[src/rtl/encaps_sequencer.sv]
// encaps_sequencer: start/done control for the encapsulation datapath.
// Runs unpack+ternary in parallel, then packing, then SHA3 absorb/rounds.
module encaps_sequencer #(
    parameter int PACK_BYTES = 136,
    parameter int ROUNDS     = 24,
    parameter int TIMEOUT    = 1023
) (
    input  logic       clk,
    input  logic       rst_n,
    input  logic       start,
    input  logic       abort,
    input  logic       up_done,
    input  logic       ter_done,
    output logic       busy,
    output logic       done,
    output logic       err,
    output logic [2:0] state,
    output logic       sub_rst,
    output logic       up_en,
    output logic       ter_en,
    output logic       pack_en,
    output logic [1:0] pack_count,
    output logic       hash_load,
    output logic       hash_round_en,
    output logic [4:0] round_idx,
    output logic       hash_fin
);

    localparam int PACK_CYC = 4 * PACK_BYTES;
    localparam int PW = (PACK_CYC > 2) ? $clog2(PACK_CYC) : 1;

    typedef enum logic [2:0] {
        IDLE   = 3'd0,
        CLEAR  = 3'd1,
        FETCH  = 3'd2,
        PACK   = 3'd3,
        HLOAD  = 3'd4,
        HRUN   = 3'd5,
        FINISH = 3'd6,
        ERROR  = 3'd7
    } state_t;

    state_t        st;
    logic          up_seen;
    logic          ter_seen;
    logic [9:0]    fetch_cnt;
    logic [PW-1:0] pack_cyc;
    logic          up_hit;
    logic          ter_hit;

    // A done seen earlier or arriving this cycle both count toward the join
    assign up_hit  = up_seen | up_done;
    assign ter_hit = ter_seen | ter_done;
    assign state   = st;

    // Sequencer: outputs are loaded for the state being entered
    always_ff @(posedge clk or negedge rst_n) begin
        if (!rst_n) begin
            st            <= IDLE;
            busy          <= 1'b0;
            done          <= 1'b0;
            err           <= 1'b0;
            sub_rst       <= 1'b0;
            up_en         <= 1'b0;
            ter_en        <= 1'b0;
            pack_en       <= 1'b0;
            pack_count    <= 2'd0;
            hash_load     <= 1'b0;
            hash_round_en <= 1'b0;
            round_idx     <= 5'd0;
            hash_fin      <= 1'b0;
            up_seen       <= 1'b0;
            ter_seen      <= 1'b0;
            fetch_cnt     <= 10'd0;
            pack_cyc      <= '0;
        end else begin
            sub_rst       <= 1'b0;
            up_en         <= 1'b0;
            ter_en        <= 1'b0;
            pack_en       <= 1'b0;
            hash_load     <= 1'b0;
            hash_round_en <= 1'b0;
            done          <= 1'b0;
            hash_fin      <= 1'b0;
            if (abort && st != IDLE) begin
                st         <= IDLE;
                busy       <= 1'b0;
                pack_count <= 2'd0;
                round_idx  <= 5'd0;
                up_seen    <= 1'b0;
                ter_seen   <= 1'b0;
                fetch_cnt  <= 10'd0;
                pack_cyc   <= '0;
            end else begin
                case (st)
                    IDLE: begin
                        if (start) begin
                            st      <= CLEAR;
                            err     <= 1'b0;
                            busy    <= 1'b1;
                            sub_rst <= 1'b1;
                        end
                    end
                    CLEAR: begin
                        st        <= FETCH;
                        up_seen   <= 1'b0;
                        ter_seen  <= 1'b0;
                        fetch_cnt <= 10'd0;
                        up_en     <= 1'b1;
                        ter_en    <= 1'b1;
                    end
                    FETCH: begin
                        fetch_cnt <= fetch_cnt + 10'd1;
                        up_seen   <= up_hit;
                        ter_seen  <= ter_hit;
                        if (up_hit && ter_hit) begin
                            st         <= PACK;
                            pack_en    <= 1'b1;
                            pack_count <= 2'd0;
                            pack_cyc   <= '0;
                        end else if (fetch_cnt == 10'(TIMEOUT - 1)) begin
                            st  <= ERROR;
                            err <= 1'b1;
                        end else begin
                            up_en  <= !up_hit;
                            ter_en <= !ter_hit;
                        end
                    end
                    PACK: begin
                        if (pack_cyc == PW'(PACK_CYC - 1)) begin
                            st         <= HLOAD;
                            hash_load  <= 1'b1;
                            pack_count <= 2'd0;
                        end else begin
                            pack_cyc   <= pack_cyc + 1'b1;
                            pack_count <= pack_count + 2'd1;
                            pack_en    <= 1'b1;
                        end
                    end
                    HLOAD: begin
                        st            <= HRUN;
                        hash_round_en <= 1'b1;
                        round_idx     <= 5'd0;
                    end
                    HRUN: begin
                        if (round_idx == 5'(ROUNDS - 1)) begin
                            st        <= FINISH;
                            round_idx <= 5'd0;
                            done      <= 1'b1;
                            hash_fin  <= 1'b1;
                        end else begin
                            round_idx     <= round_idx + 5'd1;
                            hash_round_en <= 1'b1;
                        end
                    end
                    FINISH: begin
                        st   <= IDLE;
                        busy <= 1'b0;
                    end
                    ERROR: begin
                        st <= ERROR;
                    end
                endcase
            end
        end
    end

endmodule

[config.mk]
export PLATFORM = ihp-sg13g2
export DESIGN_NAME = encaps_sequencer
export DESIGN_NICKNAME = d
export VERILOG_FILES = /design/src/rtl/encaps_sequencer.sv
export SDC_FILE = /design/constraint.sdc
export NUM_CORES = 1
export LEC_CHECK = 0
export BUFFER_PORTS_ARGS = -buffer_cell sg13g2_buf_2
export CORE_MARGIN = 22
export CORE_UTILIZATION = 54
export CTS_BUF_LIST = sg13g2_buf_2 sg13g2_buf_4 sg13g2_buf_8
export CTS_CLUSTER_DIAMETER = 100
export DETAILED_ROUTE_END_ITERATION = 10
export GPL_TIMING_DRIVEN = 1
export PLACE_DENSITY_LB_ADDON = 0.25
export REMOVE_ABC_BUFFERS = 1
export SYNTH_ARGS = -nofsm -noshare
export SYNTH_HDL_FRONTEND = slang
export SYNTH_SLANG_ARGS = --single-unit
[constraint.sdc]
create_clock -name clk -period 1.1 [get_ports clk]
set_clock_uncertainty 0.1 [all_clocks]
set_input_delay 0.165 -clock clk [delete_from_list [all_inputs] [get_ports clk]]
set_output_delay 0.165 -clock clk [all_outputs]
set_load 0.02 [all_outputs]
Yosys cells after proc, flatten, opt, wreduce, memory -nomap -nowiden

Cells that the tools add are included.

Flip-flop bits (word level): 41
Input bits: 6
Word-level logic and storage cells: 113

Bitwise logic cells: 3
Mux-type cells: 55
Reduce and logical (&&, ||, !) cells: 16
Eq/ne operators: 19
Add/subtract/negate cells: 4

Operators by type and width:

| cell                                                             | count |
|---|---|
| 10-bit 2-to-1 mux                                                | 4 |
| 10-bit one-hot mux with 2 select lines                           | 2 |
| 1-bit 2-to-1 mux                                                 | 27 |
| 3-bit one-hot mux with 8 select lines                            | 1 |
| 10-bit by 1-bit adder with 10-bit output (second input constant) | 2 |
| 10-bit == test (second input constant)                           | 2 |
| 3-bit 2-to-1 mux                                                 | 6 |
| 1-bit one-hot mux with 2 select lines                            | 8 |
| 3-bit != test (second input constant)                            | 5 |
| 3-bit nonzero test                                               | 5 |
| 3-bit == test (second input constant)                            | 4 |
| 5-bit 2-to-1 mux                                                 | 2 |
| 5-bit one-hot mux with 2 select lines                            | 1 |
| 3-bit by 2-bit == test with 1-bit output (second input constant) | 2 |
| 2-bit 2-to-1 mux                                                 | 3 |
| 2-bit != test (second input constant)                            | 3 |
| 5-bit by 1-bit adder with 5-bit output (second input constant)   | 1 |
| 5-bit == test (second input constant)                            | 1 |
| 5-bit AND reduction                                              | 1 |
| 4-bit != test (second input constant)                            | 1 |
| 2-bit one-hot mux with 2 select lines                            | 1 |
| 2-bit AND reduction                                              | 2 |
| 4-bit AND reduction                                              | 1 |
| 3-bit by 1-bit == test with 1-bit output (second input constant) | 1 |
| 8 further kinds                                                  | 11 |

Depth between registers and ports, before layout

Gate-level depths: netlist (run 1).

Word-level depth: 6
Depth in mapped cells: 7
Mapped depth without buffers: 5

Worst setup path before layout (run 1)

OpenSTA, ideal clock, no wires.

Path kind: reg-to-reg
Start point: reg st[2] (netlist: state[2])
End point: reg round_idx[1]
Stages on the path, launching flop included: 7
Path buffers: 1
Setup slack: -0.038 ns
Arrival time: 0.910 ns
Period minus slack after synthesis: 1.138 ns
Setup time: 0.128 ns
Cell sequence: dfrbpq_1 > buf_4 > nor2b_1 > nand3_1 > o21ai_1 > a22oi_1 > o21ai_1

Word-level cells in the longest chain between the ends: 3

Ends and longest elaborated chain:

| item                                                                              | RTL line | text |
|---|---|---|
| start: declaration                                                                | 43       | `state_t st;` |
| start signal: assignment                                                          | 59       | `st <= IDLE;` |
| start signal: assignment                                                          | 86       | `st <= IDLE;` |
| start signal: assignment                                                          | 98       | `st <= CLEAR;` |
| 3-bit == test / 3-bit nonzero test (equally long branches)                        | 95, 85   |  |
| 5-bit one-hot mux with 2 select lines / 1-bit logical AND (equally long branches) | 95, 85   |  |
| 5-bit 2-to-1 mux / 3-bit nonzero test (equally long branches)                     | n/a      |  |
| end signal: assignment                                                            | 152      | `round_idx <= round_idx + 5'd1;` |
| end: declaration                                                                  | 25       | `output logic [4:0] round_idx,` |

Parallel ways exist; a longest one is shown, timed or not.
A chain may end at the register's enable or synchronous reset.

Worst setup path after layout (run 1)

Start point: reg pack_cyc[0]
End point: reg st[2] (netlist: state[2])

Word-level cells in the longest chain between the ends: 3

Ends and longest elaborated chain:

| item                                 | RTL line | text |
|---|---|---|
| start: declaration                   | 47       | `logic [PW-1:0] pack_cyc;` |
| start signal: assignment             | 135      | `pack_cyc <= pack_cyc + 1'b1;` |
| 10-bit == test                       | 130      | `if (pack_cyc == PW'(PACK_CYC - 1)) begin` |
| 3-bit != test (no source line)       | n/a      |  |
| 4-bit AND reduction (no source line) | n/a      |  |
| end signal: assignment               | 131      | `st <= HLOAD;` |
| end signal: assignment               | 141      | `st <= HRUN;` |
| end signal: assignment               | 147      | `st <= FINISH;` |

No other way between the ends.

==> out/qor.csv, run 1 <==
stage,metric,value,unit
routing,routed_via_density,5.85,
sta,fmax,891,MHz
routing,ant_nets,0,
worst_setup_path,r2r_slack,-0.02,ns
yosys,ys_top_cells_by_area,"dfrbpq_1 (50%), o21ai_1 (6.8%), a21oi_1 (5.0%)",
routing,top_layer,Metal4,
finish,multi_input_area,1820,um^2
worst_setup_path,critPathRequiredTime,1.08,ns
finish,drive_gt1_frac,0.254,
yosys,synth.top_cell.area_share,0.501,
floorplan,num_rows,22,
pwr,p_seq_frac,0.534,
run,cap_violations,0,
finish,regArea,2020,um^2
sta,drv_slew,0,
placement,gp_congestion,0.512,
yosys,synth_ff_type,dfrbpq_1,
pwr,p_leak,163,nW
sta,drv_fanout,0,
global_routing,grt_pass1_wl,11900,um
global_routing,grt_usage,0.0604,
yosys,yosys.area.top_type,dfrbpq_1,
sta,rsz0062_at_grt,true,
pwr,p_switching,0.00130,W
clock_network,htreeDepth,3,
yosys,avgSynthCellArea,16.4,um^2
status,violations,setup timing,
pwr,internal_power,0.00335,W
finish,final_cell_mix,"buf_1 (61), buf_2 (40), dfrbpq_1 (34)",
sta,fin_crit_sh,1.02,
pwr,swShare,0.279,
finish,final_cell_area,4980,um^2
sta,tns,-0.0218,ns
worst_setup_path,worstReg2RegEnd,state[2],
yosys,synth_area,4010,um^2
floorplan,die-height,130,um
floorplan,io_pins,26,
yosys,yosysSeqAreaShare,0.501,
clock_network,clk_pin_slew,0.04,ns
worst_setup_path,endpoint_kind,register,
pwr,p_per_area,934,nW/um^2
clock_network,clock_latency,0.23,ns
clock_network,cts_sinks,41,
worst_setup_path,slowest_delay,0.21,ns
worst_setup_path,worstPathMaxFanout,6,
routing,drt_wl_total,7580,um
pwr,clockPowerShare,0.141,
placement,dpl.hpwl,5430,um
pwr,peakVddDrop,8.12,mV
sta,tightestPinTransition,0.355,ns
sta,relSlewSlack,0.859,
finish,n_antenna_cell,0,
yosys,synth-seq-cells,41,
placement,placed_area,4570,um^2
min_path,holdPathEnd,sub_rst,
finish,mostFrequentLayoutCell,buf_1,
routing,drt-wirelength-per-cell,21.3,um
routing,vias,2076,
min_path,min_path_type,input port to register,
clock_network,cts_tree,built,
worst_setup_path,reg2reg_from,pack_cyc[0],
min_path,min_path_cells,2,
yosys,yosysWarnings,1,
yosys,synthCells,244,
clock_network,holdBufCountCts,0,
global_routing,grt-ovfl-total,0,
worst_setup_path,r2r_cells,5,
floorplan,start_util,0.561,
routing,metal2_length,4270,um
finish,nets,356,
floorplan,dieArea,16900,um^2
routing,metal4_length,201,um
floorplan,dieWidth,130,um
sta,fin_ws,-0.0218,ns
sta,finalSetupViolations,1,
clock_network,cts-root-buf,buf_4,
placement,port-buffer-count,25,
global_routing,grt_max_degree,9,
global_routing,grt_pass1_vias,2030,
floorplan,core-area,7150,um^2
status,outcome,"finished, violations left",
routing,firstDrtPassIters,4,
sta,finalCriticalPeriod,1.12,ns
global_routing,antenna_found_initial,0,
clock_network,cts_made_buffers,9,
worst_setup_path,path_cells,and4_2 > and2_2 > a21oi_2 > buf_1 > nor4_1,
min_path,hp-start,start,
worst_setup_path,start_kind,register,
routing,wl_metal3,3110,um
yosys,ys_types,36,
worst_setup_path,critical_path_class,register to register,
finish,area_growth,24.3,%
worst_setup_path,cp_slowest_cell,and4_2,
finish,fill_cells,347,
sta,hold_viol_final,0,
routing,drtIter0Drc,118,
clock_network,clock_path_buffers,2,
floorplan,taps,0,
worst_setup_path,cp.arrival,1.11,ns
pwr,p_comb_frac,0.325,
routing,drc_errors,0,
[kinds of logic after synthesis]
| logic type | count (synthesis) | synth area share |
|---|---|---|
| AND/OR/NAND/NOR | 107 | 0.247 |
| AO/OA/AOI/OAI | 65 | 0.158 |
| flip-flops | 41 | 0.501 |
| buffers and inverters | 23 | 0.0630 |
| XOR/XNOR | 6 | 0.0217 |
| multiplexers | 2 | 0.00906 |
[sequential cells by signal (all words and copies together), names as in the netlist, 2 cells and up]
name and flops:
fetch_cnt 10, pack_count 2, pack_cyc 10, round_idx 5, state 3
[repair_timing]
item	CTS	global route
setup buffers	8	9
endpoints found under the setup margin	19	35
cloned	0	0
resized for setup	7	24
pin swaps	6	14
[synth_stat cells (3+ instances only)]
master,n
buf_2,4
buf_8,5
nand3_1,15
nor2_1,22
xnor2_1,4
and2_1,5
nand2b_1,10
a21oi_1,22
a21o_1,5
nand2_1,18
a22oi_1,5
nor3_1,7
o21ai_1,30
nand4_1,4
nor3_2,3
dfrbpq_1,41
nor4_1,3
or2_1,3
inv_1,10
nor2b_1,5
[power by group through the flow]
| stage | Combinational, W | Sequential [W] | Clock (W) |
|---|---|---|---|
| floorplan | 0.000619 | 0.00264 | 0 |
| global placement | 0.00137 | 0.00248 | 0 |
| detailed placement | 0.00139 | 0.00249 | 0 |
| CTS | 0.00141 | 0.00247 | 0.000670 |
| global route | 0.00166 | 0.00250 | 0.000726 |
| finish | 0.00151 | 0.00248 | 0.000657 |
[stage by stage]
| stage | utilization | hold slack [ns] | setup slack, ns | instances | power [W] |
|---|---|---|---|---|---|
| 4_1_cts | 0.675 | 0.0150 | -0.0202 | 347 | 0.00456 |
| 3_3_place_gp | 0.640 | 0.175 | -0.0361 | 323 | 0.00385 |
| 6_report | 0.697 | 0.0247 | -0.0218 | 355 | 0.00465 |
| 5_1_grt | 0.697 | 0.0109 | -0.0960 | 355 | 0.00489 |
| 2_1_floorplan | - | 0.124 | -0.181 | 232 | 0.00326 |
| 3_5_place_dp | 0.640 | 0.181 | -0.0353 | 323 | 0.00388 |
[area by class of cell]
| type | count | share of cell area |
|---|---|---|
| sequential | 41 | 0.406 |
| multi-input combinational | 180 | 0.365 |
| timing repair buffer | 107 | 0.183 |
| clock buffer | 9 | 0.0262 |
| inverter | 11 | 0.0124 |
| clock inverter | 7 | 0.00765 |
[worst max-delay path by stage]
stage / slack, ns / from / to / depth (start not counted)
floorplan: -0.18 / state[0] / pack_count[1] / 4
global route: -0.1 / fetch_cnt[9] / state[2] / 5
CTS: -0.02 / pack_cyc[5] / pack_en / 7
global placement: -0.04 / state[1] / fetch_cnt[4] / 6
finish: -0.02 / pack_cyc[0] / state[2] / 5
detailed placement: -0.04 / state[1] / fetch_cnt[5] / 6
[critical path: cells and delay by family (launching register included)]
family,cells,cell delay (ns)
DFF,1,0.19
and+or+nand+nor,3,0.48
AOI/OAI and AO/OA,1,0.11
buffers and inverters,1,0.10
[routing by layer]
layer   up-vias  track usage
Metal5        -            0
Metal4        0            0
Metal3       44       0.0890
Metal2      935        0.162
Metal1     1097            -
Power figures use the tool's default switching activity.
==> run 2: changes to the inputs <==
==> constraint.sdc (replaced) <==
create_clock -name clk -period 1.1 [get_ports clk]
set_clock_uncertainty 0.1 [all_clocks]
set_input_delay 0.11 -clock clk [delete_from_list [all_inputs] [get_ports clk]]
set_output_delay 0.11 -clock clk [all_outputs]
set_load 0.02 [all_outputs]
==> run 2 against run 1 <==
Net effect: the flow still finishes with violations (setup timing); count of clock-buffer cells in the layout unchanged; cell count grew 1.4%; critical path depth increased by 1; sequential share of layout area is 1.2 points lower; die area is the same; utilization grew 2.1 points; design area increased by 3.1%; non-clock buffer count rose by 5; register-to-register slack worse by 0.02 ns; highest routed layer unchanged.
==> out/qor.csv, run 2 (synthesis results as in run 1) <==
stage,metric,value,unit,change
sta,fin_crit_sh,1.04,,was 1.02
run,cap_violations,0,,unchanged
clock_network,cts_sinks,41,,unchanged
routing,vias,2047,,was 2076
floorplan,start_util,0.561,,unchanged
floorplan,die-height,130,um,unchanged
clock_network,clk_pin_slew,0.05,ns,was 0.04 ns
finish,fill_cells,339,,was 347
routing,drtIter0Drc,117,,was 118
worst_setup_path,slowest_delay,0.25,ns,was 0.21 ns
worst_setup_path,endpoint_kind,register,,unchanged
sta,fmax,873,MHz,was 891 MHz
sta,tightestPinTransition,0.260,ns,was 0.355 ns
sta,drv_slew,0,,unchanged
worst_setup_path,cp_slowest_cell,dfrbpq_2,,was and4_2
pwr,p_per_area,939,nW/um^2,was 934 nW/um^2
sta,tns,-0.137,ns,was -0.0218 ns
pwr,peakVddDrop,7.73,mV,was 8.12 mV
routing,drc_errors,0,,unchanged
placement,dpl.hpwl,5330,um,was 5430 um
finish,n_antenna_cell,0,,unchanged
global_routing,grt_usage,0.0583,,was 0.0604
routing,ant_nets,0,,unchanged
worst_setup_path,start_kind,register,,unchanged
floorplan,taps,0,,unchanged
status,outcome,"finished, violations left",,unchanged
finish,final_cell_mix,"buf_1 (60), buf_2 (39), dfrbpq_1 (35)",,"was buf_1 (61), buf_2 (40), dfrbpq_1 (34)"
min_path,min_path_type,input port to async pin,,was input port to register
sta,hold_viol_final,0,,unchanged
clock_network,cts_made_buffers,9,,unchanged
clock_network,clock_latency,0.23,ns,about the same
clock_network,htreeDepth,3,,unchanged
finish,top_regs,"fetch_cnt: 10 flops, pack_cyc: 10 flops, round_idx: 5 flops",,unchanged
clock_network,clock_path_buffers,2,,unchanged
sta,fin_ws,-0.0456,ns,was -0.0218 ns
floorplan,dieArea,16900,um^2,unchanged
routing,drt-wirelength-per-cell,20.7,um,was 21.3 um
floorplan,io_pins,26,,unchanged
worst_setup_path,path_cells,buf_8 > nand3_1 > a21oi_2 > buf_2 > nor2_2 > nor2_1,,was and4_2 > and2_2 > a21oi_2 > buf_1 > nor4_1
global_routing,grt_pass1_vias,1991,,was 2030
finish,area_growth,28.1,%,was 24.3%
sta,finalCriticalPeriod,1.15,ns,was 1.12 ns
clock_network,cts_tree,built,,unchanged
worst_setup_path,critPathRequiredTime,1.11,ns,was 1.08 ns
clock_network,cts-root-buf,buf_4,,unchanged
floorplan,core-area,7150,um^2,unchanged
sta,drv_fanout,0,,unchanged
worst_setup_path,worstPathMaxFanout,8,,was 6
worst_setup_path,r2r_slack,-0.05,ns,was -0.02 ns
finish,mostFrequentLayoutCell,buf_1,,unchanged
routing,drt_wl_total,7440,um,was 7580 um
global_routing,grt_pass1_wl,11500,um,was 11900 um
routing,firstDrtPassIters,4,,unchanged
status,violations,setup timing,,unchanged
floorplan,dieWidth,130,um,unchanged
floorplan,num_rows,22,,unchanged
placement,gp_congestion,0.510,,was 0.512
worst_setup_path,critical_path_class,register to register,,unchanged
global_routing,antenna_found_initial,0,,unchanged
sta,finalSetupViolations,8,,was 1
sta,relSlewSlack,0.896,,was 0.859
finish,drive_gt1_frac,0.261,,was 0.254
worst_setup_path,cp.arrival,1.16,ns,was 1.11 ns
global_routing,grt_max_degree,9,,unchanged
placement,port-buffer-count,25,,unchanged
routing,routed_via_density,5.69,,was 5.85
finish,nets,361,,was 356
sta,whs,0.0337,ns,was 0.0247 ns
sta,rsz0062_at_grt,true,,unchanged
pwr,p_leak,159,nW,was 163 nW
global_routing,grt-ovfl-total,0,,unchanged
==> run 2: what timing repair did <==
action	4_1_cts	5_1_grt
pin swaps	3	23
hold buffers	4	0
hold endpoints to repair	4	0
setup buffers	4	19
resized for setup	11	36
setup endpoints to repair	25	32
==> run 2: final timing paths <==
kind                           from      endpoint  depth (start not counted)
max reg2reg                state[1]      state[0]                          6
min reg2reg                ter_seen      ter_seen                          2
min                           rst_n  fetch_cnt[9]                          1
max                        state[1]      state[0]                          6
max in group asynchronous     rst_n   pack_cyc[4]                          2
min in group clk              abort         up_en                          3
==> run 2: cell type report <==
| cell class | instances | area (um^2) | area share |
|---|---|---|---|
| repair buffers | 112 | 1050 | 0.204 |
| clock buffers | 9 | 131 | 0.0255 |
| flip-flops and latches | 41 | 2020 | 0.393 |
| multi-input cells | 180 | 1830 | 0.357 |
| clock inverters | 7 | 38.1 | 0.00742 |
| inverters | 11 | 61.7 | 0.0120 |
==> run 2: through the flow <==
| stage | std cells | util | setup slack (ns) | total power [W] | instance area (um^2) |
|---|---|---|---|---|---|
| 6_report | 360 | 0.718 | -0.0456 | 0.00482 | 5130 |
| 5_1_grt | 360 | 0.718 | -0.0873 | 0.00507 | 5130 |
| 4_1_cts | 341 | 0.674 | -0.0314 | 0.00457 | 4820 |
| 3_5_place_dp | 317 | 0.630 | -0.0704 | 0.00382 | 4500 |
| 3_3_place_gp | 317 | 0.630 | -0.0620 | 0.00379 | 4500 |
| 2_1_floorplan | 232 | - | -0.181 | 0.00326 | 3820 |
==> run 2: routing by layer <==
metal / wire [um] / track usage
Metal4: 141 / 0
Metal5: 0 / 0
Metal3: 3200 / 0.0935
Metal2: 4100 / 0.146
==> run 2: critical path: cells and delay by family (launching register included) <==
kind            cells  cell delay (ns)
simple gates        3             0.25
buf+inv             2             0.23
compound gates      1             0.19
flops               1             0.25
==> run 2: power breakdown <==
part,switching (W),internal [W],total (W)
Sequential,0.000121,0.00236,0.00249
Combinational,0.000871,0.000795,0.00167
Clock,0.000351,0.000320,0.000671
Total,0.00134,0.00348,0.00482
==> run 3: changes to the inputs <==
--- a/config.mk
+++ b/config.mk
@@ -7,7 +7,7 @@
 export LEC_CHECK = 0
 export BUFFER_PORTS_ARGS = -buffer_cell sg13g2_buf_2
 export CORE_MARGIN = 22
-export CORE_UTILIZATION = 54
+export CORE_UTILIZATION = 60
 export CTS_BUF_LIST = sg13g2_buf_2 sg13g2_buf_4 sg13g2_buf_8
 export CTS_CLUSTER_DIAMETER = 100
 export DETAILED_ROUTE_END_ITERATION = 10
==> constraint.sdc (replaced) <==
create_clock -name clk -period 1.11 [get_ports clk]
set_clock_uncertainty 0.1 [all_clocks]
set_input_delay 0.0555 -clock clk [delete_from_list [all_inputs] [get_ports clk]]
set_output_delay 0.0555 -clock clk [all_outputs]
set_load 0.02 [all_outputs]
==> run 3 against run 2 <==
Net effect: the run now ends clean; non-clock buffer count down 7; total power down 4.6%; first-iteration DRC count shrank 29%; count of clock-buffer cells in the layout stayed put; worst setup slack better by 0.056 ns; sequential share of layout area rose by 1.2 points; design area shrank 2.9%; global-route usage is 0.71 points higher; clock power fell by 2%; utilization rose by 5.1 points; combinational power shrank 11%; critical endpoint is now pack_cyc[1]; largest cell class unchanged; largest power group unchanged.
==> out/qor.csv, run 3 (synthesis results as in run 1) <==
stage,metric,value,unit,change
pwr,p_switching,0.00128,W,was 0.00134 W
sta,rsz0062_at_grt,true,,unchanged
global_routing,grt-ovfl-total,0,,unchanged
run,cap_violations,0,,unchanged
min_path,min_path_type,input port to register,,was input port to async pin
finish,mostFrequentLayoutCell,buf_1,,unchanged
clock_network,cts_tree,built,,unchanged
routing,drtIter0Drc,83,,was 117
worst_setup_path,endpoint_kind,register,,unchanged
clock_network,htreeDepth,3,,unchanged
finish,n_antenna_cell,0,,unchanged
sta,finalCriticalPeriod,1.10,ns,
floorplan,start_util,0.618,,was 0.561
worst_setup_path,cp.arrival,1.11,ns,was 1.16 ns
finish,top_regs,"fetch_cnt: 10 flops, pack_cyc: 10 flops, round_idx: 5 flops",,unchanged
sta,relSlewSlack,0.907,,was 0.896
status,outcome,"complete, no violations",,"was finished, violations left"
worst_setup_path,worstPathMaxFanout,8,,unchanged
floorplan,dieArea,15800,um^2,was 16900 um^2
finish,area_growth,24.4,%,was 28.1%
routing,firstDrtPassIters,4,,unchanged
worst_setup_path,path_cells,dlygate4sd3_1 > buf_2 > nor2_1 > or2_1 > a21o_2 > a22oi_1 > nand2b_1,,was buf_8 > nand3_1 > a21oi_2 > buf_2 > nor2_2 > nor2_1
sta,tightestPinTransition,0.233,ns,was 0.260 ns
global_routing,antenna_found_initial,0,,unchanged
routing,metal2_length,4210,um,was 4100 um
placement,gp_congestion,0.498,,was 0.510
floorplan,taps,0,,unchanged
min_path,holdPathEnd,state[2],,
pwr,clockPowerShare,0.143,,was 0.139
routing,routed_via_density,5.81,,was 5.69
worst_setup_path,r2r_cells,6,,unchanged
finish,drive_gt1_frac,0.210,,was 0.261
pwr,internal_power,0.00332,W,was 0.00348 W
pwr,swShare,0.279,,was 0.278
routing,drc_errors,0,,unchanged
pwr,p_comb_frac,0.323,,was 0.345
worst_setup_path,critical_path_class,input port to register,,was register to register
worst_setup_path,start_kind,input port,,was register
worst_setup_path,critPathRequiredTime,1.12,ns,was 1.11 ns
routing,drt_wl_total,7570,um,was 7440 um
sta,fmax,910,MHz,
pwr,p_seq_frac,0.535,,was 0.516
global_routing,grt_pass1_vias,1995,,was 1991
finish,final_cell_mix,"buf_1 (58), dfrbpq_1 (36), buf_2 (33)",,"was buf_1 (60), buf_2 (39), dfrbpq_1 (35)"
routing,metal4_length,168,um,was 141 um
global_routing,grt_pass1_wl,11600,um,was 11500 um
routing,wl_metal3,3190,um,was 3200 um
global_routing,grt_max_degree,9,,unchanged
clock_network,cts_made_buffers,9,,unchanged
sta,finalSetupViolations,0,,was 8
worst_setup_path,cp_slowest_cell,dlygate4sd3_1,,was dfrbpq_2
worst_setup_path,crit_family,buffers and inverters,,was flip-flops
worst_setup_path,worst-path-buf-inv,2,,unchanged
worst_setup_path,reg2reg_from,state[0],,was state[1]
floorplan,die-height,126,um,was 130 um
placement,port-buffer-count,25,,unchanged
floorplan,core-area,6480,um^2,was 7150 um^2
clock_network,cts-root-buf,buf_4,,unchanged
sta,fin_crit_sh,0.990,,
sta,drv_fanout,0,,unchanged
routing,drt-wirelength-per-cell,21.4,um,was 20.7 um
sta,whs,0.0781,ns,was 0.0337 ns
clock_network,cts_sinks,41,,unchanged
pwr,p_leak,125,nW,was 159 nW
floorplan,dieWidth,126,um,was 130 um
pwr,p_per_area,924,nW/um^2,was 939 nW/um^2
finish,nets,354,,was 361
sta,hold_viol_final,0,,unchanged
pwr,power,0.00460,W,was 0.00482 W
clock_network,clock_latency,0.23,ns,about the same
sta,drv_slew,0,,unchanged
routing,vias,2050,,was 2047
worst_setup_path,worstReg2RegEnd,state[0],,unchanged
routing,ant_nets,0,,unchanged
worst_setup_path,r2r_slack,0.02,ns,was -0.05 ns
floorplan,io_pins,26,,unchanged
floorplan,num_rows,21,,was 22
global_routing,grt_usage,0.0654,,was 0.0583
worst_setup_path,slowest_delay,0.34,ns,was 0.25 ns
pwr,peakVddDrop,8.56,mV,was 7.73 mV
min_path,min_path_cells,3,,
clock_network,clk_pin_slew,0.04,ns,was 0.05 ns
placement,dpl.hpwl,5450,um,was 5330 um
min_path,hp-start,abort,,
clock_network,clock_path_buffers,2,,unchanged
==> run 3: changes by cell type in the layout (fill, tap and decap cells not counted), sizes merged <==
cell,change
dlygate4sd2,+1
dlygate4sd3,+3
buf,-11
==> run 3: through the flow <==
stage	setup TNS, ns	area (um^2)	worst slack, ns	cells	util
6_report	0	4980	0.0106	353	0.769
5_1_grt	-0.237	4980	-0.0400	353	0.769
4_1_cts	0	4810	0.00151	343	0.743
3_5_place_dp	-0.283	4480	-0.0384	316	0.691
3_3_place_gp	0	4480	0.00436	316	0.691
2_1_floorplan	-1.70	3820	-0.171	232	-
==> run 3: how the worst max path moves through the flow <==
| stage | slack [ns] | endpoint | cells past startpoint | from |
|---|---|---|---|---|
| 2_1_floorplan | -0.17 | pack_count[1] | 4 | state[0] |
| 3_3_place_gp | 0.004 | pack_cyc[3] | 5 | state[1] |
| 3_5_place_dp | -0.04 | pack_cyc[8] | 5 | state[1] |
| 4_1_cts | 0.002 | pack_cyc[9] | 5 | pack_cyc[2] |
| 5_1_grt | -0.04 | state[0] | 5 | round_idx[2] |
| 6_report | 0.01 | pack_cyc[1] | 7 | up_done |
==> run 3: timing repair <==
item,CTS,global route
gates resized for setup,4,19
hold buffers,8,0
setup buffers,3,10
hold endpoints to repair,8,0
endpoints found under the setup margin,18,34
pin swaps,2,15
==> run 3: layout make-up <==
type,instances,area (um^2)
Timing Repair Buffer,105,954
Fill cell,281,1500
Multi-Input combinational cell,180,1780
Clock buffer,9,131
Sequential cell,41,2020
Clock inverter,7,38.1
Inverter,11,61.7
==> run 3: power by group through the flow <==
stage          registers (W)  logic, W  clock network (W)
2_1_floorplan        0.00262  0.000613                  0
3_3_place_gp         0.00246   0.00130                  0
3_5_place_dp         0.00247   0.00133                  0
4_1_cts              0.00244   0.00138           0.000673
5_1_grt              0.00248   0.00163           0.000728
6_report             0.00246   0.00149           0.000657
==> run 3: tightest hold or removal path, delay by kind of cell <==
kind	cells	cell delay, ns
buffers and inverters	2	0.25
and+or+nand+nor	1	0.07
==> run 3: metal layers <==
layer   up-vias  part of all wire  track usage
Metal5        -                 0            0
Metal4        0             0.022            0
Metal3       31              0.42       0.0986
Metal2      920              0.56        0.173
Metal1     1099                 -            -
